## src/rtl/imem_pkg.sv

```systemverilog
// Shared types and constants for the instruction-memory responder.
package imem_pkg;

  typedef enum logic [0:0] {
    StClear,
    StServe
  } imem_state_e;

  // Fill word written during CLEAR and returned for unimplemented addresses.
  localparam logic [15:0] NOP_WORD = 16'h0000;

endpackage

```

## src/rtl/imem_array.sv

```systemverilog
// DEPTH x DATA_W storage with one write port and one registered read port.
// A read and a write to the same address in one cycle return the new data.
module imem_array
  import imem_pkg::*;
#(
  parameter int unsigned       ADDR_W = 4,
  parameter int unsigned       DATA_W = 16,
  parameter int unsigned       DEPTH  = 16,
  parameter logic [DATA_W-1:0] NOP    = DATA_W'(NOP_WORD)
) (
  input  logic              clk,
  input  logic              reset,
  input  logic              we,
  input  logic [ADDR_W-1:0] waddr,
  input  logic [DATA_W-1:0] wdata,
  input  logic              re,
  input  logic [ADDR_W-1:0] raddr,
  output logic [DATA_W-1:0] rdata
);

  localparam int unsigned       IdxW   = (DEPTH > 1) ? $clog2(DEPTH) : 1;
  localparam logic [ADDR_W:0]   DepthA = (ADDR_W + 1)'(DEPTH);

  logic [DATA_W-1:0] mem_q [DEPTH];
  logic [DATA_W-1:0] rdata_q, rdata_d;
  logic              rd_hit;
  logic              bypass;

  assign rd_hit = ({1'b0, raddr} < DepthA);
  // Caller only raises we for in-range addresses, so a match implies a real write.
  assign bypass = we && (waddr == raddr);

  // Storage write; contents are initialised by the owner, not by reset.
  always_ff @(posedge clk) begin
    if (we) begin
      mem_q[waddr[IdxW-1:0]] <= wdata;
    end
  end

  // Read data selection: bypass first, then array, else fill word.
  always_comb begin
    rdata_d = NOP;
    if (bypass) begin
      rdata_d = wdata;
    end else if (rd_hit) begin
      rdata_d = mem_q[raddr[IdxW-1:0]];
    end
  end

  // Read register holds its value when no read is issued.
  always_ff @(posedge clk or posedge reset) begin
    if (reset) begin
      rdata_q <= NOP;
    end else if (re) begin
      rdata_q <= rdata_d;
    end
  end

  assign rdata = rdata_q;

endmodule

```

## src/rtl/imem_responder.sv

```systemverilog
// Instruction-memory responder: clears the array after reset, then serves
// single-cycle-latency fetches and accepts program-load writes.
module imem_responder
  import imem_pkg::*;
#(
  parameter int unsigned       ADDR_W = 4,
  parameter int unsigned       DATA_W = 16,
  parameter int unsigned       DEPTH  = 16,
  parameter logic [DATA_W-1:0] NOP    = DATA_W'(NOP_WORD)
) (
  input  logic              clk,
  input  logic              reset,
  input  logic              fetch_req,
  input  logic [ADDR_W-1:0] address_to_memory,
  input  logic              load_en,
  input  logic [ADDR_W-1:0] load_addr,
  input  logic [DATA_W-1:0] load_data,
  output logic [DATA_W-1:0] data_from_memory,
  output logic              data_valid,
  output logic              ready
);

  localparam int unsigned     CntW    = $clog2(DEPTH) + 1;
  localparam logic [CntW-1:0] LastIdx = CntW'(DEPTH - 1);
  localparam logic [ADDR_W:0] DepthA  = (ADDR_W + 1)'(DEPTH);

  imem_state_e       state_q, state_d;
  logic [CntW-1:0]   clr_cnt_q, clr_cnt_d;
  logic              ready_q;
  logic              valid_q;

  logic              serve;
  logic              fetch_en;
  logic              load_ok;
  logic              arr_we;
  logic [ADDR_W-1:0] arr_waddr;
  logic [DATA_W-1:0] arr_wdata;

  assign serve    = (state_q == StServe);
  assign fetch_en = serve && fetch_req;
  // Out-of-range loads are silently dropped.
  assign load_ok  = serve && load_en && ({1'b0, load_addr} < DepthA);

  // Next state, clear counter and write-port mux.
  always_comb begin
    state_d   = state_q;
    clr_cnt_d = clr_cnt_q;
    arr_we    = 1'b0;
    arr_waddr = load_addr;
    arr_wdata = load_data;
    unique case (state_q)
      StClear: begin
        arr_we    = 1'b1;
        arr_waddr = ADDR_W'(clr_cnt_q);
        arr_wdata = NOP;
        clr_cnt_d = clr_cnt_q + CntW'(1);
        if (clr_cnt_q == LastIdx) begin
          state_d = StServe;
        end
      end
      StServe: begin
        arr_we = load_ok;
      end
      default: begin
        state_d = StClear;
      end
    endcase
  end

  // State, counter, ready and valid registers.
  always_ff @(posedge clk or posedge reset) begin
    if (reset) begin
      state_q   <= StClear;
      clr_cnt_q <= '0;
      ready_q   <= 1'b0;
      valid_q   <= 1'b0;
    end else begin
      state_q   <= state_d;
      clr_cnt_q <= clr_cnt_d;
      ready_q   <= (state_d == StServe);
      valid_q   <= fetch_en;
    end
  end

  imem_array #(
    .ADDR_W (ADDR_W),
    .DATA_W (DATA_W),
    .DEPTH  (DEPTH),
    .NOP    (NOP)
  ) u_array (
    .clk   (clk),
    .reset (reset),
    .we    (arr_we),
    .waddr (arr_waddr),
    .wdata (arr_wdata),
    .re    (fetch_en),
    .raddr (address_to_memory),
    .rdata (data_from_memory)
  );

  assign data_valid = valid_q;
  assign ready      = ready_q;

endmodule
```

## config.mk

```make
export PLATFORM = ihp-sg13g2
export DESIGN_NAME = imem_responder
export DESIGN_NICKNAME = d
export VERILOG_FILES = /design/src/rtl/imem_pkg.sv /design/src/rtl/imem_array.sv /design/src/rtl/imem_responder.sv
export SDC_FILE = /design/constraint.sdc
export NUM_CORES = 1
export LEC_CHECK = 0
export ABC_AREA = 0
export CELL_PAD_IN_SITES_DETAIL_PLACEMENT = 1
export CELL_PAD_IN_SITES_GLOBAL_PLACEMENT = 2
export CORE_UTILIZATION = 43
export DETAILED_ROUTE_END_ITERATION = 16
export DONT_BUFFER_PORTS = 1
export PLACE_DENSITY = 0.84
export SYNTH_ARGS = -nofsm -noshare
export SYNTH_HDL_FRONTEND = slang
export SYNTH_SLANG_ARGS = --single-unit
```

## constraint.sdc

```tcl
create_clock -name clk -period 1.23 [get_ports clk]
set_input_delay 0.0615 -clock clk [delete_from_list [all_inputs] [get_ports clk]]
set_output_delay 0.0615 -clock clk [all_outputs]
set_load 0.05 [all_outputs]
```

* Word-level counts from Yosys, hierarchy flattened *
Memories as Yosys holds them, arrays and structs flattened. A register that Yosys moved wholly into a read port is not among the register bits.
Index checks and enable logic that the tools add are counted.

storage, ports and cells
  register bits = 7
  latch bits = 0
  memory bits (writable) = 256
  ROM bits = 0
  input port bits = 28
  output and inout bits = 18
  logic and storage cells = 16
  memories kept = 1

memory list
  name           words  width  rd ports  clocked after memory_dff  write ports  line              source
  u_array.mem_q  16     16     1         1                         1            imem_array.sv:24  logic [DATA_W-1:0] mem_q [DEPTH];

operators by class
  add/subtract/negate cells = 1
  $mul = 0
  divide/modulo/power cells = 0
  $lt $le $gt $ge = 0
  eq/ne operators = 1
  shift operators = 0
  multiplexer cells = 7
  bitwise logic cells = 1
  reductions and logical operators = 2

operator list
  operator               count
  $mux W16               1
  $add A5 B1 Y5 const B  1
  $eq A5 B4 Y1 const B   1
  $mux W1                4
  $mux W4                1
  $logic_and A1 B1 Y1    2
  $pmux W1 S2            1
  $not A1 Y1             1

* Depth between registers and ports, before layout *
Gate-level depths: netlist (run 1).

  depth after elaboration = 4
  depth in mapped cells = 9
  gate-level depth less buffers = 5

* Modules after synthesis *
From an unflattened synthesis (run 1), not the netlist that was laid out.

second synthesis, totals
  cells, all modules = 957
  area, all modules = 24,463.3 µm²

by module, submodules not included
  module          instances  cells an instance  area an instance (µm²)  seq. area each (µm²)
  imem_array      1          910                23,697.7                13,325.0
  imem_responder  1          47                 765.7                   342.9

* Worst setup path after synthesis (run 1) *
No wires, ideal clock.

  path type = flip-flop to flip-flop
  start = register, netlist name ready
  end = register u_array.rdata_q[12] (netlist: u_array.rdata[12]) (read register of u_array.mem_q)
  setup time = 0.119 ns
  arrival = 1.384 ns
  required time = 1.111 ns
  path slack = -0.273 ns
  cell stages (with the launch flop) = 10
  buffers on the path = 4
  period minus slack after synthesis = 1.503 ns
  cells stage by stage = dfrbpq_1 buf_16 mux2_1 xor2_1 or4_1 buf_4 and2_1 buf_8 buf_16 a21o_1

RTL lines
  element           line              source
  end: declaration  imem_array.sv:25  logic [DATA_W-1:0] rdata_q, rdata_d;

==> flow_summary.json, run 1 <==
{
  "dp_hpwl_um": 31600,
  "die-area_um2": 73700,
  "grt_pass1_wl_um": 67000,
  "nNetsFinal": 1308,
  "area_growth_pct": 23.3,
  "wl_um": 44400,
  "die_y_um": 271,
  "hp-class": "input pin to flop",
  "arrival_ns": 1.51,
  "routed_via_density": 6.08,
  "drive_gt1_share_pct": 13.7,
  "synthCells": 910,
  "ios": 46,
  "fmax_mhz": 759,
  "switching_share_pct": 16.8,
  "synth_area_um2": 24000,
  "n_antenna_cell": 0,
  "worst_slack_ns": -0.0878,
  "setup_tns_ns": -3.72,
  "yosysSeqAreaShare_pct": 56.9,
  "firstDrtPassIters": 4,
  "grt-ovfl-total": 0,
  "drtAntennaViolNets": 0,
  "io_buffers": 0,
  "ys_types": 26,
  "ctsHtreeMaxLevel": 3,
  "cts.sinks": 279,
  "ys_ff_latch": 279,
  "clock_latency_ns": 0.31,
  "grt_pass1_vias": 8859,
  "grt_usage_pct": 7.88,
  "fanout_violations": 0,
  "numCtsBuffers": 44,
  "end_kind": "flop",
  "startpoint_type": "flop",
  "wl_per_cell_um": 34.6,
  "path_clk_slew_ns": 0.03,
  "period_minus_slack_ns": 1.32,
  "setup_viol": 87,
  "place.gp.congestion": 0.438,
  "die_width_um": 271,
  "drt-initial-drc-count": 275,
  "p_seq_share_pct": 59.8,
  "dr_total_vias": 7803,
  "peakVddDrop_mv": 11.2,
  "p_leak_nw": 1750,
  "finalCoreUtilization_pct": 53.6,
  "core.rowCount": 62,
  "finalPower_mw": 25.6,
  "worst-setup-path-type": "flop to flop",
  "intPower_mw": 21.3,
  "violations": "setup timing",
  "cp_cell_sequence": "buf_8, buf_1, nor2_2, a22oi_1, buf_4, nor2_2, buf_8, buf_16, mux2_1",
  "start_util_pct": 43.4,
  "timing.final.crit_share_pct": 107,
  "final_cells": 1284,
  "syn_avg_cell_area_um2": 26.4,
  "critPathMaxStageDelay_ns": 0.23,
  "clkPwrFrac_pct": 30.9,
  "finClkSkew_ns": 0.00548,
  "core_area_um2": 55300,
  "grt_antenna_before_repair": 0,
  "rsz0062_at_grt": "true",
  "grt_max_degree": 63,
  "maxCapViolCount": 0,
  "final_cell_mix": "278 x dfrbpq_1, 271 x mux2_1, 256 x tiehi",
  "status": "complete, but fails checks",
  "crit_fanout": 8,
  "stdcell_area_um2": 29600,
  "final_common_cell": "dfrbpq_1",
  "well_tap_count": 0,
  "worst_path_max_delay_cell": "dfrbpq_2",
  "hold_violations": 0,
  "drcViolationCount": 0,
  "finalMaxSlewViolations": 0,
  "p_comb_share_pct": 9.3,
  "clock-root-buffer": "buf_8",
  "slew_headroom_pct": 84.9,
  "p_per_area_nw_per_um2": 865,
  "tightest_slew_ns": 0.379,
  "crit_required_ns": 1.42,
  "place_inst": 1195,
  "dpl-instance-area_um2": 26400,
  "yosysWarningCount": 1,
  "cts_tree": "done",
  "cts_buffer_depth": 3,
  "switchingPower_mw": 4.31
}
sequential cells by signal, summed over array words and instances (netlist names):
| signal | flops |
|---|---|
| u_array.mem_q | 256 |
| data_valid | 1 |
| u_array.rdata | 16 |
| ready | 1 |
| clr_cnt_q | 5 |
repair_timing:
action | 4_1_cts | 5_1_grt
endpoints found under the hold margin | 18 | 0
gates resized for setup | 29 | 63
setup buffers | 12 | 10
hold buffers | 18 | 0
pin swaps | 10 | 16
endpoints found under the setup margin | 225 | 264
routing by layer:
metal	global-route usage, %	wire [um]	part of all wire, %	up-vias
Metal5	0	0	0	-
Metal4	0	807	1.8	0
Metal3	13.3	20600	46	73
Metal2	18.6	23000	52	3662
Metal1	-	-	-	4068
synth_stat cells (all sizes together):
library cell	number	area [um^2]
a21o	16	203
a21oi	3	27.2
a22oi	35	380
and2	26	236
buf	98	1270
dfrbpq	279	13700
inv	7	41.7
mux2	271	4920
mux4	61	2320
nand2	50	363
nand3	1	9.07
nand4	1	10.9
nor2	22	160
nor2b	5	49.0
o21ai	20	181
or2	3	27.2
or4	1	14.5
tiehi	1	7.26
xnor2	8	116
xor2	2	29.0
area by class of cell:
type                       instances  area (um^2)
fill                            3136        25700
inverter                           7         43.5
timing repair buffer             167         2910
clock buffer                      49         2030
clock inverter                     1         5.44
tie                              256         1860
sequential                       279        13700
multi-input combinational        525         9130
power groups by stage:
stage	logic [mW]	clock network (mW)	registers (mW)
floorplan	1.89	0	15.2
detailed placement	2.26	0	15.4
finish	2.38	7.93	15.3
global route	2.61	8.35	15.5
global placement	2.20	0	15.4
CTS	2.35	7.99	15.3
worst paths after layout:
path | depth (start not counted) | start | to | slack (ns)
setup / recovery | 9 | ready$_DFF_PP0_ | u_array.mem_q[6][10]$_DFFE_PP_ | -0.09
setup reg to reg | 9 | ready$_DFF_PP0_ | u_array.mem_q[6][10]$_DFFE_PP_ | -0.09
max in group asynchronous | 4 | reset | clr_cnt_q[1]$_DFFE_PP0N_ | 0.44
hold / removal | 2 | address_to_memory[3] | u_array.rdata[4]$_DFFE_PP0P_ | 0.002
hold reg to reg | 1 | clr_cnt_q[4]$_DFFE_PP0N_ | clr_cnt_q[4]$_DFFE_PP0N_ | 0.30
min in group asynchronous | 2 | reset | u_array.rdata[5]$_DFFE_PP0P_ | 0.31
cell families (layout without fill, tap and decap cells):
kind of cell,after synthesis,count (layout),synth area share [%]
simple gates,109,109,3.62
xor+xnor,10,10,0.604
compound gates,74,74,3.29
flops,279,279,56.9
buf+inv,105,224,5.46
other cells,1,256,0.0302
mux,332,332,30.1
per-stage QoR:
stage	setup WS [ns]	hold WS, ns
finish	-0.0878	0.00247
global route	-0.186	0.00782
detailed placement	-0.103	0.209
CTS	-0.0616	0.00762
floorplan	-0.144	0.241
global placement	-0.0719	0.194
critical path, delay by kind of cell, from the launching register on:
kind                   cells  cell delay (ns)
multiplexers               1             0.16
buffers and inverters      5             0.49
flip-flops                 1             0.23
AO/OA/AOI/OAI              1             0.13
AND/OR/NAND/NOR            2             0.18
(Power assumes the default switching activity.)
==> inputs of run 2 (changes only) <==
--- a/config.mk
+++ b/config.mk
@@ -11,6 +11,7 @@
 export CORE_UTILIZATION = 43
 export DETAILED_ROUTE_END_ITERATION = 16
 export DONT_BUFFER_PORTS = 1
+export HOLD_SLACK_MARGIN = 0.12
 export PLACE_DENSITY = 0.84
 export SYNTH_ARGS = -nofsm -noshare
 export SYNTH_HDL_FRONTEND = slang
==> flow_summary.json, run 2 (synthesis results as in run 1) <==
{
  "crit_fanout": 8,
  "worst-setup-path-type": "flop to flop",
  "cp_cell_sequence": "buf_8, buf_1, nor2_2, a22oi_1, buf_4, nor2_2, buf_8, buf_16, mux2_1",
  "area_growth_pct": 23.4,
  "tightest_slew_ns": 0.376,
  "grt_usage_pct": 7.87,
  "cp.depth": 9,
  "finalMaxSlewViolations": 0,
  "period_minus_slack_ns": 1.32,
  "final_common_cell": "dfrbpq_1",
  "crit_buf_inv": 5,
  "worst_path_max_delay_cell": "dfrbpq_2",
  "cts.sinks": 279,
  "drtAntennaViolNets": 0,
  "routed_via_density": 6.08,
  "critPathLaunch": "ready$_DFF_PP0_",
  "stdcell_area_um2": 29700,
  "timing.rr.start": "ready$_DFF_PP0_",
  "core_area_um2": 55300,
  "cts_tree": "done",
  "violations": "setup timing",
  "nNetsFinal": 1309,
  "dr_total_vias": 7809,
  "clock-root-buffer": "buf_8",
  "finalPower_mw": 25.7,
  "critPathMaxStageDelay_ns": 0.23,
  "grt_pass1_wl_um": 67000,
  "crit_required_ns": 1.42,
  "peakVddDrop_mv": 11.2,
  "slew_headroom_pct": 85.0,
  "grt_pass1_vias": 8864,
  "dpl-instance-area_um2": 26400,
  "final_cell_mix": "278 x dfrbpq_1, 271 x mux2_1, 256 x tiehi",
  "die_y_um": 271,
  "path_delay_family": "buffers and inverters",
  "status": "complete, but fails checks",
  "maxCapViolCount": 0,
  "clock_latency_ns": 0.31,
  "grt_antenna_before_repair": 0,
  "p_per_area_nw_per_um2": 865,
  "ctsHtreeMaxLevel": 3,
  "hp-class": "input pin to flop",
  "ios": 46,
  "dp_hpwl_um": 31600,
  "die_width_um": 271,
  "p_leak_nw": 1750,
  "n_fill_cell": 3137,
  "place.gp.congestion": 0.438,
  "wl_per_cell_um": 34.5,
  "setup_viol": 75,
  "arrival_ns": 1.51,
  "largest_reg_flops": 256,
  "start_util_pct": 43.4,
  "cp-endpoint": "u_array.mem_q[6][10]$_DFFE_PP_",
  "drcViolationCount": 0,
  "r2r_setup_slack_ns": -0.09,
  "finalCoreUtilization_pct": 53.6,
  "end_kind": "flop",
  "wl_um": 44300,
  "cts_buffer_depth": 3,
  "firstDrtPassIters": 4,
  "r2r.worst_path.cells": 9,
  "fmax_mhz": 757,
  "core.rowCount": 62,
  "startpoint_type": "flop",
  "finClkSkew_ns": 0.00688,
  "worst_slack_ns": -0.0913,
  "hold_violations": 0,
  "n_antenna_cell": 0,
  "r2r_end": "u_array.mem_q[6][10]$_DFFE_PP_",
  "path_clk_slew_ns": 0.03,
  "timing.final.crit_share_pct": 107,
  "die-area_um2": 73700,
  "drive_gt1_share_pct": 13.7,
  "rsz0062_at_grt": "true",
  "io_buffers": 0,
  "fanout_violations": 0,
  "drt-initial-drc-count": 281,
  "grt-ovfl-total": 0,
  "well_tap_count": 0,
  "numCtsBuffers": 44,
  "grt_max_degree": 63
}
-- run 2: how the worst min path moves through the flow --
stage | from | end | cells after the start
after floorplan | load_data[0] | u_array.rdata[0]$_DFFE_PP0P_ | 3
after global placement | fetch_req | data_valid$_DFF_PP0_ | 2
after detailed placement | fetch_req | data_valid$_DFF_PP0_ | 2
after CTS | address_to_memory[3] | u_array.rdata[4]$_DFFE_PP0P_ | 2
after global routing | address_to_memory[3] | u_array.rdata[7]$_DFFE_PP0P_ | 4
final | address_to_memory[3] | u_array.rdata[7]$_DFFE_PP0P_ | 4
-- run 2: power by group --
group          internal, mW  switching [mW]  total [mW]
registers              14.5           0.801        15.3
clock network          5.24            2.69        7.94
logic                  1.55           0.837        2.39
-- run 2: per-stage QoR --
step | setup slack [ns] | hold WS [ns] | instances | TNS [ns]
4_1_cts | -0.0616 | 0.0536 | 1274 | -2.00
2_1_floorplan | -0.144 | 0.241 | 1165 | -1.89
3_5_place_dp | -0.103 | 0.209 | 1195 | -7.01
3_3_place_gp | -0.0719 | 0.194 | 1195 | -2.54
5_1_grt | -0.186 | 0.122 | 1285 | -18.02
6_report | -0.0913 | 0.128 | 1285 | -3.78
-- run 2: layout make-up --
type,count,area (um^2),share of cell area [%]
repair buffers,168,2930,9.87
tie cells,256,1860,6.26
clock buffers,49,2030,6.83
clock inverters,1,5.44,0.0184
multi-input cells,525,9130,30.8
inverters,7,43.5,0.147
flip-flops and latches,279,13700,46.1
-- run 2: routing by layer --
layer   up-vias  track usage (%)  routed length, um
Metal5        -                0                  0
Metal4        0                0                475
Metal3       54             13.3              20500
Metal2     3684             18.6              23300
Metal1     4071                -                  -
-- run 2: worst register-to-register path: cells and delay by family, from the launching register on --
kind            cells  stage delay [ns]
compound gates      1             0.13
buf+inv             5             0.50
flops               1             0.23
mux                 1             0.16
simple gates        2             0.18
-- run 2: repair_timing --
action                                  in CTS  in global routing
setup buffers                               12                 10
hold buffers                                18                  1
endpoints found under the setup margin     225                264
gates resized for setup                     29                 63
hold endpoints to repair                    85                  3
pin swaps                                   10                 16
==> inputs of run 3 (changes only) <==
==> constraint.sdc (replaced) <==
create_clock -name clk -period 1.23 [get_ports clk]
set_input_delay 0.123 -clock clk [delete_from_list [all_inputs] [get_ports clk]]
set_output_delay 0.123 -clock clk [all_outputs]
set_load 0.05 [all_outputs]
==> flow_summary.json, run 3 (synthesis results as in run 1) <==
{
  "status": "complete, but fails checks",
  "violations": "setup timing",
  "finalMaxSlewViolations": 0,
  "fanout_violations": 0,
  "grt_max_degree": 63,
  "crit_required_ns": 1.42,
  "worst-setup-path-type": "flop to flop",
  "tightest_slew_ns": 0.399,
  "timing.final.crit_share_pct": 106,
  "cp-endpoint": "u_array.rdata[10]$_DFFE_PP0P_",
  "cts.sinks": 279,
  "wl_metal3_um": 20400,
  "dr_total_vias": 7811,
  "die-area_um2": 73700,
  "grt_antenna_before_repair": 0,
  "wl_metal4_um": 415,
  "ctsHtreeMaxLevel": 3,
  "core.rowCount": 62,
  "clock_latency_ns": 0.31,
  "largest_reg_flops": 256,
  "finalCoreUtilization_pct": 53.8,
  "p_leak_nw": 1740,
  "dpl-instance-area_um2": 26700,
  "cts_tree": "done",
  "metal2_length_um": 23700,
  "ios": 46,
  "finalPower_mw": 25.7,
  "critPathMaxStageDelay_ns": 0.26,
  "cp.depth": 7,
  "wl_um": 44500,
  "place_inst": 1204,
  "wl_per_cell_um": 34.3,
  "place.gp.congestion": 0.436,
  "top_layer_used": "Metal4",
  "end_kind": "flop",
  "setup_viol": 82,
  "hold_slack_ns": 0.142,
  "cts_buffer_depth": 3,
  "grt_usage_pct": 7.92,
  "final_common_cell": "dfrbpq_1",
  "crit_buf_inv": 2,
  "p_per_area_nw_per_um2": 864,
  "critPathLaunch": "ready$_DFF_PP0_",
  "worst_slack_ns": -0.0692,
  "rsz0062_at_grt": "true",
  "setup_tns_ns": -2.40,
  "nNetsFinal": 1320,
  "start_util_pct": 43.4,
  "path_clk_slew_ns": 0.03,
  "peakVddDrop_mv": 6.40,
  "r2r_setup_slack_ns": -0.07,
  "routed_via_density": 6.03,
  "grt-ovfl-total": 0,
  "pre_cts_ws_ns": -0.0816,
  "dp_hpwl_um": 31600,
  "numCtsBuffers": 44,
  "hold_violations": 0,
  "core_area_um2": 55300,
  "grt_pass1_wl_um": 67300,
  "drt-initial-drc-count": 284,
  "n_antenna_cell": 0,
  "io_buffers": 0,
  "worst_path_max_delay_cell": "or4_1",
  "drive_gt1_share_pct": 13.9,
  "die_width_um": 271,
  "well_tap_count": 0,
  "maxCapViolCount": 0,
  "r2r_end": "u_array.rdata[10]$_DFFE_PP0P_",
  "timing.rr.start": "ready$_DFF_PP0_",
  "fmax_mhz": 770,
  "drcViolationCount": 0,
  "startpoint_type": "flop",
  "final_cell_mix": "278 x dfrbpq_1, 271 x mux2_1, 256 x tiehi",
  "period_minus_slack_ns": 1.30,
  "clock-root-buffer": "buf_8",
  "arrival_ns": 1.49,
  "final_cells": 1296,
  "r2r.worst_path.cells": 7,
  "slew_headroom_pct": 84.1,
  "crit_fanout": 8,
  "drtAntennaViolNets": 0,
  "hp-class": "input pin to flop",
  "path_delay_family": "simple AND/OR/NAND/NOR gates",
  "firstDrtPassIters": 4,
  "stdcell_area_um2": 29800,
  "cp_cell_sequence": "buf_8, mux2_1, xor2_1, or4_1, and2_2, buf_4, a21o_1",
  "grt_pass1_vias": 8915,
  "finClkSkew_ns": 0.00986,
  "area_growth_pct": 23.8,
  "die_y_um": 271
}
run 3: changes by cell type in the layout (fill, tap and decap cells not counted):
cell	change
and2_1	-1
or2_1	+1
dlygate4sd3_1	+2
nor2_1	+1
and2_2	+1
buf_4	+6
buf_1	+4
buf_2	+2
or2_2	-1
nor2_2	-1
buf_8	-3
run 3: worst register-to-register path, delay by kind of cell, from the launching register on:
kind | cells | stage delay [ns]
simple gates | 2 | 0.40
flops | 1 | 0.23
buf+inv | 2 | 0.20
mux | 1 | 0.15
compound gates | 1 | 0.11
xor+xnor | 1 | 0.10
run 3: area by class of cell:
class                   count  area, um^2
fillers                  3151       25600
flip-flops and latches    279       13700
multi-input cells         525        9120
repair buffers            179        3020
clock buffers              49        2030
tie cells                 256        1860
inverters                   7        43.5
clock inverters             1        5.44
run 3: how the worst min path moves through the flow:
stage	start	endpoint	slack (ns)	depth (start not counted)
2_1_floorplan	clr_cnt_q[4]$_DFFE_PP0N_	clr_cnt_q[4]$_DFFE_PP0N_	0.26	1
3_3_place_gp	fetch_req	data_valid$_DFF_PP0_	0.26	2
3_5_place_dp	fetch_req	data_valid$_DFF_PP0_	0.27	2
4_1_cts	load_data[2]	u_array.rdata[2]$_DFFE_PP0P_	-0.009	3
5_1_grt	load_data[5]	u_array.mem_q[14][5]$_DFFE_PP_	0.12	3
6_report	load_data[8]	u_array.mem_q[14][8]$_DFFE_PP_	0.14	3
run 3: report_power, final:
group          switching [mW]  internal (mW)
sequential              0.801           14.5
clock                    2.70           5.24
combinational           0.837           1.57
run 3: what timing repair did:
| item | 4_1_cts | 5_1_grt |
|---|---|---|
| hold buffers | 20 | 1 |
| endpoints found under the setup margin | 216 | 262 |
| hold endpoints to repair | 47 | 4 |
| setup buffers | 10 | 13 |
| pin swaps | 11 | 12 |
| resized for setup | 23 | 52 |
run 3: metal layers:
metal	vias up	GRT usage, %
Metal3	62	13.4
Metal4	0	0
Metal2	3659	18.7
Metal5	-	0
Metal1	4090	-
